<file path="src/rtl/dl_xor_arb_pkg.sv">
// Shared helpers for the XOR arbiter slice.
package dl_xor_arb_pkg;

   // Index width for a requester count. A single requester still gets one bit.
   function automatic int id_width(input int n);
      return (n > 1) ? $clog2(n) : 1;
   endfunction

endpackage

</file>
<file path="src/rtl/dl_rr_arb.sv">
// Round-robin arbiter: one-hot grant starting at ptr, ptr moves past the winner on advance.
module dl_rr_arb import dl_xor_arb_pkg::*; #(
   parameter  int NUM_REQ = 4,
   localparam int ID_W    = id_width(NUM_REQ)
) (
   input  logic               clk,
   input  logic               rst,
   input  logic [NUM_REQ-1:0] req,
   input  logic               advance,
   output logic [NUM_REQ-1:0] gnt,
   output logic [ID_W-1:0]    gnt_id
);

   logic [ID_W-1:0]               ptr;
   logic [NUM_REQ-1:0]            mask;
   logic [NUM_REQ-1:0]            hi;
   logic [NUM_REQ:0][ID_W-1:0]    id_acc;

   // Requests at or above ptr win first; otherwise wrap to the lowest index.
   genvar i;
   generate
      for (i = 0; i < NUM_REQ; i++) begin : g_lane
         assign mask[i]     = (ID_W'(i) >= ptr);
         assign id_acc[i+1] = id_acc[i] | (ID_W'(i) & {ID_W{gnt[i]}});
      end
   endgenerate

   assign id_acc[0] = '0;
   assign hi        = req & mask;
   assign gnt       = (|hi) ? (hi & (~hi + NUM_REQ'(1))) : (req & (~req + NUM_REQ'(1)));
   assign gnt_id    = id_acc[NUM_REQ];

   always_ff @(posedge clk) begin
      if (rst)
         ptr <= '0;
      else if (advance)
         ptr <= (gnt_id == ID_W'(NUM_REQ-1)) ? '0 : gnt_id + ID_W'(1);
   end

endmodule

</file>
<file path="src/rtl/dl_xor.sv">
// Shared bitwise XOR datapath.
module dl_xor #(
   parameter int NUM_BITS = 32
) (
   input  logic [NUM_BITS-1:0] in0,
   input  logic [NUM_BITS-1:0] in1,
   output logic [NUM_BITS-1:0] out
);

   assign out = in0 ^ in1;

endmodule

</file>
<file path="src/rtl/dl_xor_arb.sv">
// Shares one dl_xor among NUM_REQ requesters behind a one-entry registered response.
module dl_xor_arb import dl_xor_arb_pkg::*; #(
   parameter  int NUM_BITS = 32,
   parameter  int NUM_REQ  = 4,
   localparam int ID_W     = id_width(NUM_REQ)
) (
   input  logic                        clk,
   input  logic                        rst,
   input  logic [NUM_REQ-1:0]          req_val,
   output logic [NUM_REQ-1:0]          req_rdy,
   input  logic [NUM_REQ*NUM_BITS-1:0] req_in0,
   input  logic [NUM_REQ*NUM_BITS-1:0] req_in1,
   output logic                        resp_val,
   input  logic                        resp_rdy,
   output logic [NUM_BITS-1:0]         resp_out,
   output logic [ID_W-1:0]             resp_id
);

   logic                           can_accept;
   logic                           xfer;
   logic [NUM_REQ-1:0]             gnt;
   logic [ID_W-1:0]                gnt_id;
   logic [NUM_REQ:0][NUM_BITS-1:0] op0_acc;
   logic [NUM_REQ:0][NUM_BITS-1:0] op1_acc;
   logic [NUM_BITS-1:0]            xor_out;

   assign can_accept = !resp_val || resp_rdy;
   assign req_rdy    = gnt & {NUM_REQ{can_accept && !rst}};
   assign xfer       = |(req_val & req_rdy);

   dl_rr_arb #(.NUM_REQ(NUM_REQ)) u_arb (
      .clk     (clk),
      .rst     (rst),
      .req     (req_val),
      .advance (xfer),
      .gnt     (gnt),
      .gnt_id  (gnt_id)
   );

   // AND-OR operand mux; gnt is one-hot or zero.
   genvar i;
   generate
      for (i = 0; i < NUM_REQ; i++) begin : g_mux
         assign op0_acc[i+1] = op0_acc[i] | (req_in0[i*NUM_BITS +: NUM_BITS] & {NUM_BITS{gnt[i]}});
         assign op1_acc[i+1] = op1_acc[i] | (req_in1[i*NUM_BITS +: NUM_BITS] & {NUM_BITS{gnt[i]}});
      end
   endgenerate

   assign op0_acc[0] = '0;
   assign op1_acc[0] = '0;

   dl_xor #(.NUM_BITS(NUM_BITS)) u_xor (
      .in0 (op0_acc[NUM_REQ]),
      .in1 (op1_acc[NUM_REQ]),
      .out (xor_out)
   );

   // Data and id only load on a transfer, so a drain leaves them holding.
   always_ff @(posedge clk) begin
      if (rst) begin
         resp_val <= 1'b0;
         resp_out <= '0;
         resp_id  <= '0;
      end else if (can_accept) begin
         resp_val <= xfer;
         if (xfer) begin
            resp_out <= xor_out;
            resp_id  <= gnt_id;
         end
      end
   end

endmodule

</file>
<file path="config.mk">
export PLATFORM = ihp-sg13g2
export DESIGN_NAME = dl_xor_arb
export DESIGN_NICKNAME = d
export VERILOG_FILES = /design/src/rtl/dl_xor_arb_pkg.sv /design/src/rtl/dl_rr_arb.sv /design/src/rtl/dl_xor.sv /design/src/rtl/dl_xor_arb.sv
export SDC_FILE = /design/constraint.sdc
export NUM_CORES = 1
export LEC_CHECK = 0
export ABC_AREA = 1
export BUFFER_PORTS_ARGS = -buffer_cell sg13g2_buf_2
export CORE_MARGIN = 20
export CORE_UTILIZATION = 30
export DETAILED_ROUTE_END_ITERATION = 8
export SLEW_MARGIN = 20
export SYNTH_ARGS = -nofsm -noshare
export SYNTH_HDL_FRONTEND = slang
export SYNTH_SLANG_ARGS = --single-unit
export TNS_END_PERCENT = 20
</file>
<file path="constraint.sdc">
create_clock -name clk -period 2.4 [get_ports clk]
set_input_delay 0.48 -clock clk [delete_from_list [all_inputs] [get_ports clk]]
set_output_delay 0.48 -clock clk [all_outputs]
set_load 0.05 [all_outputs]
</file>
==> parameters.txt, run 1 <==
Parameter                              Value

Outcome
  Run status ... complete, no violations

Setup path
  Crit path max-delay cell type ... sg13g2_nand2_1
  Worst path most repeated cell ... sg13g2_buf_2
  Crit Reg-Reg Startpoint ... u_arb.ptr[1]$_SDFFE_PP0P_
  Worst path cell trace ... buf_2 -> inv_2 -> nor3_2 -> nor2_1 -> nand2_1 -> buf_2 -> nor2_1 -> buf_2
  Critical Path Start Type ... input pin
  Critical Path Start ... req_val[0]
  Required time of the worst setup path ... 1.92 ns
  Worst setup path endpoint ... req_rdy[2]
  Kind of end point of the critical path ... primary output
  Data arrival time of the critical path ... about 1.4 ns
  R2R setup slack ... 0.72 ns
  Number of cells on the worst reg-to-reg path ... 13
  CP Class ... input pin to primary output
  Delay of the slowest cell on the worst path ... ~0.21 ns
  Critical-path maximum fanout ... 8
  Reg-to-Reg End ... resp_out[22]$_SDFFE_PP0P_

STA
  Final hold viol count ... 0
  Post-Route Skew ... 0.00258 ns
  Count of pins over their slew limit ... 0
  Transition time of the tightest slew-check pin ... 0.217 ns
  Period utilization ... 76.6%
  Achievable Freq ... 544 MHz
  Final period demand of the worst path ... 1.84 ns
  Pins over their fanout limit ... 0
  RSZ-0062 raised after global routing ... no
  Hold slack ... 0.328 ns
  Relative max-transition margin ... 91.3%
  Count of final setup violators ... 0
  Sum of negative setup slack ... 0 ns

Place
  Count of input and output buffers ... 301
  Last weighted congestion value of the routability-driven placer ... 0.632
  HPWL after DPL ... approximately 22000 um
  Total placed instance area ... 0.0101 mm2

Routing
  Metal3 WL post-DR ... 11900 um
  Routed Metal2 length ... about 13000 um
  Metal4 Wirelength ... 468 um
  Overall via count from detail_route ... 5172
  Drc violations ... 0
  Remaining antenna violation count ... 0
  Via density per instance ... approximately 4.9
  Violation count after the first detailed-routing iteration ... 156
  Length of the first detailed-routing pass in iterations ... 4
  Routed wire length per instance ... 23.6 um
  Aggregate routed wire length ... between 20000 and 25000 um

Global route
  Vias in the first global route ... roughly 5300
  Number of antenna violations at the first check in global routing ... 0
  Wire length of the first global-routing pass ... 36900 um
  Leftover overflow at the end of global routing ... 0
  Total routing resource utilization after global routing ... 8.63%
  Pin count of the biggest net entering global routing ... 9

CTS
  Post-CTS Setup Inserts ... 0
  Clock Pin Slew Worst Setup and Hold Paths ... 0.03 ns
  Clock sinks ... 37
  Clock latency of the later-clocked register in the worst-skew pair ... 0.17 ns
  H-tree levels ... 3
  Number of clock buffers inserted by TritonCTS ... 9
  Post-cts hold buffer count ... 0
  Maximum number of buffers from clock root to sink ... 2
  Cts repair resizes ... 0
  Clock tree root buffer cell ... sg13g2_buf_8
  Clock tree from TritonCTS ... built

Logic synthesis
  Synth Instances ... 680
  Number of register bits inferred by synthesis ... 37
  Number of distinct library cells after synthesis ... 22
  Netlist Area Pre-Place ... about 0.0072 mm2
  Sequential fraction of the synthesis area ... 25.3%
  Yosys warnings ... 1
  Post-synthesis average cell area ... 10.5 um2

Cells and area
  Number of nets at the end of the flow ... 1317
  Most common cell after layout, fill and taps aside ... sg13g2_buf_2
  Design area ... 0.0104 mm2
  Most frequent cells in the layout ... 303 x sg13g2_buf_2, 238 x sg13g2_nand2_1, 103 x sg13g2_nor2_1
  Area growth, synth to finish ... 44.3%
  Number of antenna diodes ... 0
  Share of cells above drive strength 1 ... 30.7%
  Count of filler cells inserted in the layout ... 1606
  Final cell utilization of the core ... 44.4%

Power and ir drop
  Share of total power in the clock network ... 16.7%
  Proportion of power drawn by combinational gates ... 45.1%
  PwrDens ... about 270 mW/mm2
  Int Power ... 1.76 mW
  Leakage ... 844 nW
  Switching power share of the total ... 36.3%
  PnR Total Power ... 2.76 mW
  Sequential Power Share ... 38.2%
  Maximum vdd ir drop ... approximately 3.3 mV
  Power dissipated by switching net loads ... 1.00 mW

Floorplanning
  Initial Utilization ... a little under a third
  Die Area ... 0.0379 mm2
  Area inside the core boundary ... ~0.023 mm2
  Total number of placement rows ... 40
  Chip height ... 195 um
  Floorplan die width ... between 150 and 200 um
  Well-tap cell count ... 0
  I/O pin count ... just over 300

Min path
  Class of the most critical hold timing path ... register to register

Flow run
  MaxCap Viol Count ... 0
## kinds of logic after synthesis
group,after synthesis,share of synthesized area [%]
simple gates,487,53.2
compound gates,102,13.0
buf+inv,53,8.42
flops,37,25.3
other cells,1,0.101
## through the flow
step / setup slack, ns / std cells
after floorplan: 0.644 / 716
after global placement: 0.460 / 1043
after detailed placement: 0.399 / 1043
after CTS: 0.559 / 1055
after global routing: 0.418 / 1055
final: 0.562 / 1055
## Yosys cell counts (all sizes together)
master,instances,share of area (%)
buf,38,7.1
nor2b,98,12
nand2,240,24
nor2,106,11
dfrbpq,37,25
nand3,36,4.6
nand2b,2,0.25
nor3,4,0.61
o21ai,34,4.3
a21oi,68,8.7
inv,15,1.3
nand4,1,0.15
tiehi,1,0.10
## flip-flops by register name (all words and copies together), names as in the netlist
signal,flops
u_arb.ptr,2
resp_val,1
resp_out,32
resp_id,2
## worst max-delay path: cells and delay by family
| family | cells | cell delay, ns |
|---|---|---|
| simple gates | 4 | 0.39 |
| buf+inv | 4 | 0.49 |
## power by group through the flow
stage	sequential, mW	combinational [mW]	clock [mW]
floorplan	1.25	0.685	0
global placement	1.06	1.24	0
detailed placement	1.07	1.25	0
CTS	1.06	1.26	0.479
global route	1.07	1.39	0.511
finish	1.06	1.25	0.461
## layer usage
| layer | track usage (%) | vias up | share of wire, % |
|---|---|---|---|
| Metal5 | 0 | - | 0.024 |
| Metal3 | 15.0 | 77 | 48 |
| Metal2 | 19.9 | 2198 | 50 |
| Metal1 | - | 2894 | - |
| Metal4 | 0.186 | 3 | 1.9 |
## final cells by class
type / count / area (um2) / share of cell area (%)
Timing Repair Buffer: 365 / 3200 / 30.9
Clock inverter: 3 / 16.3 / 0.158
Inverter: 15 / 94.3 / 0.911
Multi-Input combinational cell: 589 / 4750 / 45.9
Sequential cell: 37 / 1810 / 17.5
Tie cell: 37 / 269 / 2.59
Clock buffer: 9 / 212 / 2.05
## worst min-delay path by stage
stage	startpoint	end	slack (ns)	cells past startpoint
after global placement	resp_out[1]$_SDFFE_PP0P_	resp_out[1]$_SDFFE_PP0P_	0.33	2
after detailed placement	resp_id[1]$_SDFFE_PP0P_	resp_id[1]$_SDFFE_PP0P_	0.33	2
final	resp_id[1]$_SDFFE_PP0P_	resp_id[1]$_SDFFE_PP0P_	0.33	2
after floorplan	u_arb.ptr[0]$_SDFFE_PP0P_	u_arb.ptr[0]$_SDFFE_PP0P_	0.32	2
after CTS	resp_id[1]$_SDFFE_PP0P_	resp_id[1]$_SDFFE_PP0P_	0.33	2
after global routing	resp_id[1]$_SDFFE_PP0P_	resp_id[1]$_SDFFE_PP0P_	0.35	2
No activity file was read; power rests on OpenSTA's default activity.
==> run 2, diff against run 1 <==
- clock period: 2.4 -> 1.85 ns (I/O delays scaled with it)
==> run 2 against run 1 <==
Compared with the run above:
- clock-buffer cell count unchanged
- via count down 1.3%
- critical endpoint is now resp_out[27]$_SDFFE_PP0P_
- sequential share of layout area down 0.19 points
- largest power group unchanged
- first-iteration DRC count up 7.1%
- largest cell class unchanged
- combinational power up 32%
==> parameters.txt, run 2 (synthesized netlist as in run 1, its figures left out) <==
Parameter                              Value

STA
  Transition time of the tightest slew-check pin ... 0.196 ns (-0.0214 ns)
  Achievable Freq ... around 630 MHz
  Final hold viol count ... 0 (unchanged)
  Period utilization ... 85.3%
  Pins over their fanout limit ... 0 (unchanged)
  RSZ-0062 raised after global routing ... no
  Count of final setup violators ... 0 (unchanged)
  Sum of negative setup slack ... 0 ns (unchanged)
  Relative max-transition margin ... 92.2% (+0.85 points)
  Count of pins over their slew limit ... 0 (unchanged)
  Final period demand of the worst path ... about 1.6 ns
  Post-Route Skew ... 0.00326 ns (+0.000676 ns)

Power and ir drop
  Maximum vdd ir drop ... 8.19 mV (+150%)
  PwrDens ... 346 mW/mm2 (+30%)
  Leakage ... 839 nW (-0.53%)

Routing
  Length of the first detailed-routing pass in iterations ... 6 (+2)
  Routed Metal2 length ... 12600 um (+0.80%)
  Drc violations ... 0 (unchanged)
  Remaining antenna violation count ... 0 (unchanged)
  Metal4 Wirelength ... 527 um (+13%)
  Overall via count from detail_route ... 5104 (-1.3%)
  Routed wire length per instance ... 23.5 um (-0.35%)
  Via density per instance ... 4.82 (-1.7%)
  Metal3 WL post-DR ... 11800 um (-1.2%)
  Aggregate routed wire length ... 24900 um (about the same)
  Violation count after the first detailed-routing iteration ... 167 (+7.1%)

CTS
  Clock Pin Slew Worst Setup and Hold Paths ... 0.03 ns (about the same)
  Clock sinks ... 37 (unchanged)
  Clock latency of the later-clocked register in the worst-skew pair ... 0.18 ns (about the same)
  Clock tree from TritonCTS ... built
  Maximum number of buffers from clock root to sink ... 2 (unchanged)
  Post-cts hold buffer count ... 0 (unchanged)
  Number of clock buffers inserted by TritonCTS ... 9 (unchanged)
  Post-CTS Setup Inserts ... 0 (unchanged)
  Clock tree root buffer cell ... sg13g2_buf_8
  H-tree levels ... 3 (unchanged)
  Cts repair resizes ... 0 (unchanged)

Floorplanning
  Area inside the core boundary ... 0.0233 mm2 (unchanged)
  I/O pin count ... 302 (unchanged)
  Die Area ... 0.0379 mm2 (unchanged)
  Chip height ... 195 um (unchanged)
  Total number of placement rows ... 40 (unchanged)
  Initial Utilization ... 30.8% (unchanged)
  Well-tap cell count ... 0 (unchanged)
  Floorplan die width ... 195 um (unchanged)

Cells and area
  Design area ... 0.0105 mm2 (+1.1%)
  Most frequent cells in the layout ... 311 x sg13g2_buf_2, 238 x sg13g2_nand2_1, 103 x sg13g2_nor2_1
  Area growth, synth to finish ... 45.9%
  Count of filler cells inserted in the layout ... 1595 (-0.68%)
  Flip-flop count of the largest register, all copies and words added ... 32 (unchanged)
  Number of antenna diodes ... 0 (unchanged)
  Count of non-filler cells in the finished layout ... 1059 (+0.38%)
  Top flop regs ... resp_out x32, resp_id x2, u_arb.ptr x2
  Combined area of the multi-input logic cells ... 0.00475 mm2 (unchanged)
  Register with the most flip-flops ... resp_out
  Number of nets at the end of the flow ... 1321 (+0.30%)
  Most common cell after layout, fill and taps aside ... sg13g2_buf_2
  Share of cells above drive strength 1 ... 31.9% (+1.2 points)
  Sequential cell area ... 0.00181 mm2 (unchanged)

Setup path
  CP Class ... register to register
  Crit path max-delay cell type ... sg13g2_dfrbpq_1
  Critical Path Start Type ... register
  Critical Path Start ... u_arb.ptr[1]$_SDFFE_PP0P_
  R2R setup slack ... 0.27 ns (-0.45 ns)
  Worst setup path endpoint ... resp_out[27]$_SDFFE_PP0P_
  Worst path cell trace ... nand2_1 -> nand2_2 -> nand3_1 -> nor2_2 -> buf_1 -> buf_1 -> a21oi_1 -> nand3_1 -> nand2_1 -> nand2_1 -> nor2_1 -> nor2_1
  Worst path most repeated cell ... sg13g2_nand2_1
  Data arrival time of the critical path ... 1.63 ns (+0.27 ns)
  Crit Reg-Reg Startpoint ... u_arb.ptr[1]$_SDFFE_PP0P_
  Delay of the slowest cell on the worst path ... 0.24 ns (+0.03 ns)
  Reg-to-Reg End ... resp_out[27]$_SDFFE_PP0P_
  Kind of end point of the critical path ... register
  Number of cells on the worst reg-to-reg path ... 12 (-1)
  Critical-path maximum fanout ... 7 (-1)
  Required time of the worst setup path ... 1.90 ns (-0.02 ns)

Global route
  Vias in the first global route ... 5410 (+1.8%)
  Pin count of the biggest net entering global routing ... 9 (unchanged)
  Total routing resource utilization after global routing ... 8.66% (+0.030 points)
  Leftover overflow at the end of global routing ... 0 (unchanged)
  Number of antenna violations at the first check in global routing ... 0 (unchanged)
  Wire length of the first global-routing pass ... 37000 um (+0.23%)

Place
  Last weighted congestion value of the routability-driven placer ... 0.648 (+2.6%)
  Total instance count after detailed placement ... 1047 (+0.38%)
  HPWL after DPL ... 22000 um (+0.46%)
  Count of input and output buffers ... 301 (unchanged)
  Total placed instance area ... 0.0102 mm2 (+1.1%)

Flow run
  MaxCap Viol Count ... 0 (unchanged)

Outcome
  Run status ... complete, no violations

Min path
  Startpoint of the lowest-slack hold path ... resp_val$_SDFFE_PP0P_
  Class of the most critical hold timing path ... register to register
run 2: cell types whose count changed in the layout (fill, tap and decap cells not counted):
cell | before | now
sg13g2_buf_1 | 62 | 52
sg13g2_buf_2 | 303 | 311
sg13g2_buf_4 | 0 | 3
sg13g2_buf_8 | 9 | 12
run 2: layer usage:
layer | vias up | global-route usage [%] | part of all wire (%)
Metal5 | - | 0 | 0
Metal4 | 0 | 0.268 | 2.1
Metal3 | 52 | 14.9 | 47
Metal2 | 2153 | 20.0 | 51
Metal1 | 2899 | - | -
run 2: worst min-delay path by stage:
| stage | end | slack, ns | cells past startpoint |
|---|---|---|---|
| 6_report | resp_val$_SDFFE_PP0P_ | 0.32 | 2 |
| 3_3_place_gp | resp_val$_SDFFE_PP0P_ | 0.31 | 2 |
| 4_1_cts | resp_val$_SDFFE_PP0P_ | 0.33 | 2 |
| 3_5_place_dp | resp_val$_SDFFE_PP0P_ | 0.32 | 2 |
| 2_1_floorplan | u_arb.ptr[0]$_SDFFE_PP0P_ | 0.32 | 2 |
| 5_1_grt | resp_val$_SDFFE_PP0P_ | 0.33 | 2 |
run 2: worst max-delay path: cells and delay by family (launching register included):
kind                   cells  cell delay [ns]
and+or+nand+nor            9             0.71
buffers and inverters      2             0.39
DFF                        1             0.24
AOI/OAI and AO/OA          1             0.11
run 2: final cells by class:
cell class                 instances  area share [%]
multi-input combinational        589            45.4
timing repair buffer             369            31.7
sequential                        37            17.3
tie                               37            2.57
inverter                          15           0.902
clock buffer                       9            2.03
clock inverter                     3           0.156
run 2: power breakdown:
group	internal, mW	switching, mW
Clock	0.362	0.235
Sequential	1.31	0.0595
Combinational	0.647	1.00
Total	2.32	1.30
run 2: through the flow:
stage          utilization, %  setup slack (ns)  power, mW  hold slack (ns)
6_report                 44.9             0.272       3.62            0.320
5_1_grt                  44.9             0.104       3.88            0.334
3_5_place_dp             43.9            0.0412       3.05            0.319
4_1_cts                  44.9             0.214       3.66            0.325
2_1_floorplan               -             0.314       2.52            0.318
3_3_place_gp             43.9             0.138       3.03            0.312
==> run 3, diff against run 2 <==
- ABC_AREA: 1 -> not set
==> run 3 against run 2 <==
Compared with the run above:
- clock power hardly changed
- non-clock buffer count grew 54
- routed wire length up 23%
- combinational power is 24% lower
- total power down 15%
- worst setup slack worse by 0.091 ns
- hold slack got worse by 0.0065 ns
- sequential share of layout area decreased by 0.86 points
- via count grew 11%
- final cell count fell by 8.8%
- highest routed layer is now Metal5
==> parameters.txt, run 3 <==
Parameter                              Value

Floorplanning
  Well-tap cell count ... 0 (unchanged)
  Initial Utilization ... 30.8% (about the same)
  Die Area ... 0.0394 mm2 (+4.0%)
  I/O pin count ... 302 (unchanged)
  Total number of placement rows ... 41 (+2.5%)
  Floorplan die width ... 198 um (+2.0%)
  Chip height ... 198 um (+2.0%)
  Area inside the core boundary ... 0.0245 mm2 (+5.1%)

Cells and area
  Share of cells above drive strength 1 ... 35.3% (+3.4 points)
  Sequential cell area ... 0.00181 mm2 (unchanged)
  Most common cell after layout, fill and taps aside ... sg13g2_buf_2
  Number of nets at the end of the flow ... 1228 (-7.0%)
  Area growth, synth to finish ... 46.2%
  Count of filler cells inserted in the layout ... 1596 (+0.063%)
  Top flop regs ... resp_out x32, resp_id x2, u_arb.ptr x2
  Most frequent cells in the layout ... 320 x sg13g2_buf_2, 129 x sg13g2_nand3b_1, 128 x sg13g2_nand4_1
  Combined area of the multi-input logic cells ... 0.00487 mm2 (+2.6%)
  Number of antenna diodes ... 0 (unchanged)
  Register with the most flip-flops ... resp_out
  Flip-flop count of the largest register, all copies and words added ... 32 (unchanged)

Min path
  Class of the most critical hold timing path ... register to register

Setup path
  R2R setup slack ... 0.28 ns (about the same)
  Critical-path maximum fanout ... 7 (unchanged)
  Critical Path Start Type ... input pin
  CP Class ... input pin to primary output
  Data arrival time of the critical path ... 1.30 ns (-0.33 ns)
  Number of cells on the worst reg-to-reg path ... 9 (-3)
  Crit Reg-Reg Startpoint ... u_arb.ptr[1]$_SDFFE_PP0P_
  Kind of end point of the critical path ... primary output
  Worst setup path endpoint ... req_rdy[1]
  Required time of the worst setup path ... 1.48 ns (-0.42 ns)
  Reg-to-Reg End ... resp_out[28]$_SDFFE_PP0P_
  Critical Path Start ... req_val[0]

Power and ir drop
  Leakage ... 890 nW (+6.0%)
  Share of total power in the clock network ... 19.5% (+3.0 points)
  Switching power share of the total ... 30.2% (-5.6 points)
  Maximum vdd ir drop ... 6.21 mV (-24%)
  Sequential Power Share ... 39.5% (+1.7 points)
  PwrDens ... 280 mW/mm2 (-19%)
  Power dissipated by switching net loads ... 0.931 mW (-28%)
  PnR Total Power ... 3.08 mW (-15%)
  Int Power ... 2.15 mW (-7.4%)
  Proportion of power drawn by combinational gates ... 41.0% (-4.6 points)

Outcome
  Run status ... complete, no violations

Global route
  Wire length of the first global-routing pass ... 44200 um (+20%)
  Total routing resource utilization after global routing ... 10.2% (+1.5 points)
  Vias in the first global route ... 5998 (+11%)
  Number of antenna violations at the first check in global routing ... 0 (unchanged)
  Pin count of the biggest net entering global routing ... 9 (unchanged)
  Leftover overflow at the end of global routing ... 0 (unchanged)

Logic synthesis
  Sequential fraction of the synthesis area ... 24.1% (-1.2 points)
  Ranking of synthesized cells by area ... sg13g2_dfrbpq_1 24%, sg13g2_nand3b_1 22%, sg13g2_nand4_1 18%, sg13g2_nand2_1 6.4%, sg13g2_xnor2_1 6.2%
  Yosys warnings ... 1 (unchanged)
  Post-synthesis average cell area ... 13.3 um2 (+26%)
  Netlist Area Pre-Place ... 0.00753 mm2 (+5.0%)
  Yosys top cell area share ... 24.1% (-1.2 points)
  Most used flip-flop cell after synthesis ... sg13g2_dfrbpq_1
  Synth Instances ... 568 (-16%)
  Biggest area consumer among synthesized cells ... sg13g2_dfrbpq_1
  Number of register bits inferred by synthesis ... 37 (unchanged)
  List of most frequent post-synthesis cells ... 129 x sg13g2_nand3b_1, 128 x sg13g2_nand4_1, 66 x sg13g2_nand2_1, 37 x sg13g2_dfrbpq_1, 37 x sg13g2_o21ai_1
  Number of distinct library cells after synthesis ... 23 (+4.5%)
  Cell with the most instances after synthesis ... sg13g2_nand3b_1

STA
  RSZ-0062 raised after global routing ... no
  Period utilization ... 90.3% (+4.9 points)
  Sum of negative setup slack ... 0 ns (unchanged)
  Pins over their fanout limit ... 0 (unchanged)
  Hold slack ... 0.313 ns (-0.00649 ns)
  Final hold viol count ... 0 (unchanged)
  Post-Route Skew ... 0.00351 ns (+0.000255 ns)
  Relative max-transition margin ... 90.5% (-1.7 points)
  Final period demand of the worst path ... 1.67 ns (+0.0912 ns)
  Achievable Freq ... 599 MHz (-5.5%)
  Count of pins over their slew limit ... 0 (unchanged)
  Count of final setup violators ... 0 (unchanged)
  Transition time of the tightest slew-check pin ... 0.239 ns (+0.0433 ns)

Routing
  Violation count after the first detailed-routing iteration ... 285 (+71%)
  Via density per instance ... 5.85 (+21%)
  Drc violations ... 0 (unchanged)
  Remaining antenna violation count ... 0 (unchanged)
  Length of the first detailed-routing pass in iterations ... 5 (-1)
  Routed wire length per instance ... 31.8 um (+35%)
  Aggregate routed wire length ... 30800 um (+23%)
  Overall via count from detail_route ... 5655 (+11%)

CTS
  Number of clock buffers inserted by TritonCTS ... 9 (unchanged)
  Cts repair resizes ... 0 (unchanged)
  Post-CTS Setup Inserts ... 0 (unchanged)
  Post-cts hold buffer count ... 0 (unchanged)
  Clock latency of the later-clocked register in the worst-skew pair ... 0.17 ns (about the same)
  Clock sinks ... 37 (unchanged)
  Clock Pin Slew Worst Setup and Hold Paths ... 0.03 ns (about the same)
  Clock tree root buffer cell ... sg13g2_buf_8
  H-tree levels ... 3 (unchanged)
  Maximum number of buffers from clock root to sink ... 2 (unchanged)
  Clock tree from TritonCTS ... built

Place
  Last weighted congestion value of the routability-driven placer ... 0.629 (-3.0%)
  Count of input and output buffers ... 301 (unchanged)
  HPWL after DPL ... 26900 um (+22%)

Flow run
  MaxCap Viol Count ... 0 (unchanged)
==> run 3: cell count changes after synthesis, moves of 4 or more <==
cell / before / now
sg13g2_xnor2_1: 0 / 32
sg13g2_nand3b_1: 0 / 129
sg13g2_nand3_1: 36 / 1
sg13g2_nand4_1: 1 / 128
sg13g2_buf_2: 16 / 20
sg13g2_buf_1: 5 / 34
sg13g2_nand2_1: 238 / 66
sg13g2_a21oi_1: 67 / 35
sg13g2_nor2b_1: 98 / 6
sg13g2_nor2_1: 103 / 5
sg13g2_inv_1: 10 / 4
==> run 3: metal layers <==
metal	routed length, um	part of all wire (%)	vias up	track usage, %
Metal5	3	0.0098	-	0
Metal2	15000	49	2615	23.9
Metal4	654	2.1	2	0.0341
Metal1	-	-	2908	-
Metal3	15100	49	130	17.5
==> run 3: cell type report <==
class | instances | area share [%]
inverter | 5 | 0.264
clock inverter | 3 | 0.148
multi-input combinational | 452 | 44.2
tie | 37 | 2.44
clock buffer | 9 | 1.93
sequential | 37 | 16.5
timing repair buffer | 423 | 34.5
==> run 3: power groups by stage <==
stage | Combinational (mW) | Sequential, mW | Clock, mW
2_1_floorplan | 0.675 | 1.34 | 0
3_3_place_gp | 1.25 | 1.22 | 0
3_5_place_dp | 1.25 | 1.23 | 0
4_1_cts | 1.26 | 1.22 | 0.614
5_1_grt | 1.36 | 1.23 | 0.646
6_report | 1.26 | 1.22 | 0.599
==> run 3: how the worst min path moves through the flow <==
stage	cells after the start	end	slack, ns	startpoint
floorplan	2	u_arb.ptr[0]$_SDFFE_PP0P_	0.29	u_arb.ptr[0]$_SDFFE_PP0P_
global placement	2	resp_val$_SDFFE_PP0P_	0.31	resp_val$_SDFFE_PP0P_
detailed placement	2	resp_val$_SDFFE_PP0P_	0.30	resp_val$_SDFFE_PP0P_
CTS	2	resp_val$_SDFFE_PP0P_	0.31	resp_val$_SDFFE_PP0P_
global route	2	resp_val$_SDFFE_PP0P_	0.31	rst
finish	2	resp_val$_SDFFE_PP0P_	0.31	resp_val$_SDFFE_PP0P_
==> run 3: kinds of logic (layout without fill, tap and decap cells) <==
family | count (synthesis) | count (layout) | share of synthesized area [%]
compound gates | 76 | 76 | 9.42
flops | 37 | 37 | 24.1
simple gates | 344 | 344 | 49.1
other cells | 1 | 37 | 0.0963
xor+xnor | 32 | 32 | 6.17
buf+inv | 78 | 440 | 11.2
==> run 3: metrics by stage <==
step / util (%) / area (um2) / setup slack, ns / std cells
finish: 45.0 / 11000 / 0.180 / 966
global route: 45.0 / 11000 / 0.0700 / 966
CTS: 45.0 / 11000 / 0.158 / 966
detailed placement: 44.1 / 10800 / 0.0938 / 954
global placement: 44.1 / 10800 / 0.116 / 954
floorplan: - / 7790 / 0.104 / 604
==> run 3: worst max-delay path, cell delays in order <==
cell             delay (ns)
sg13g2_buf_2           0.10
sg13g2_or2_1           0.13
sg13g2_a221oi_1        0.19
sg13g2_buf_2           0.18
sg13g2_nor2b_1         0.15
sg13g2_buf_2           0.18
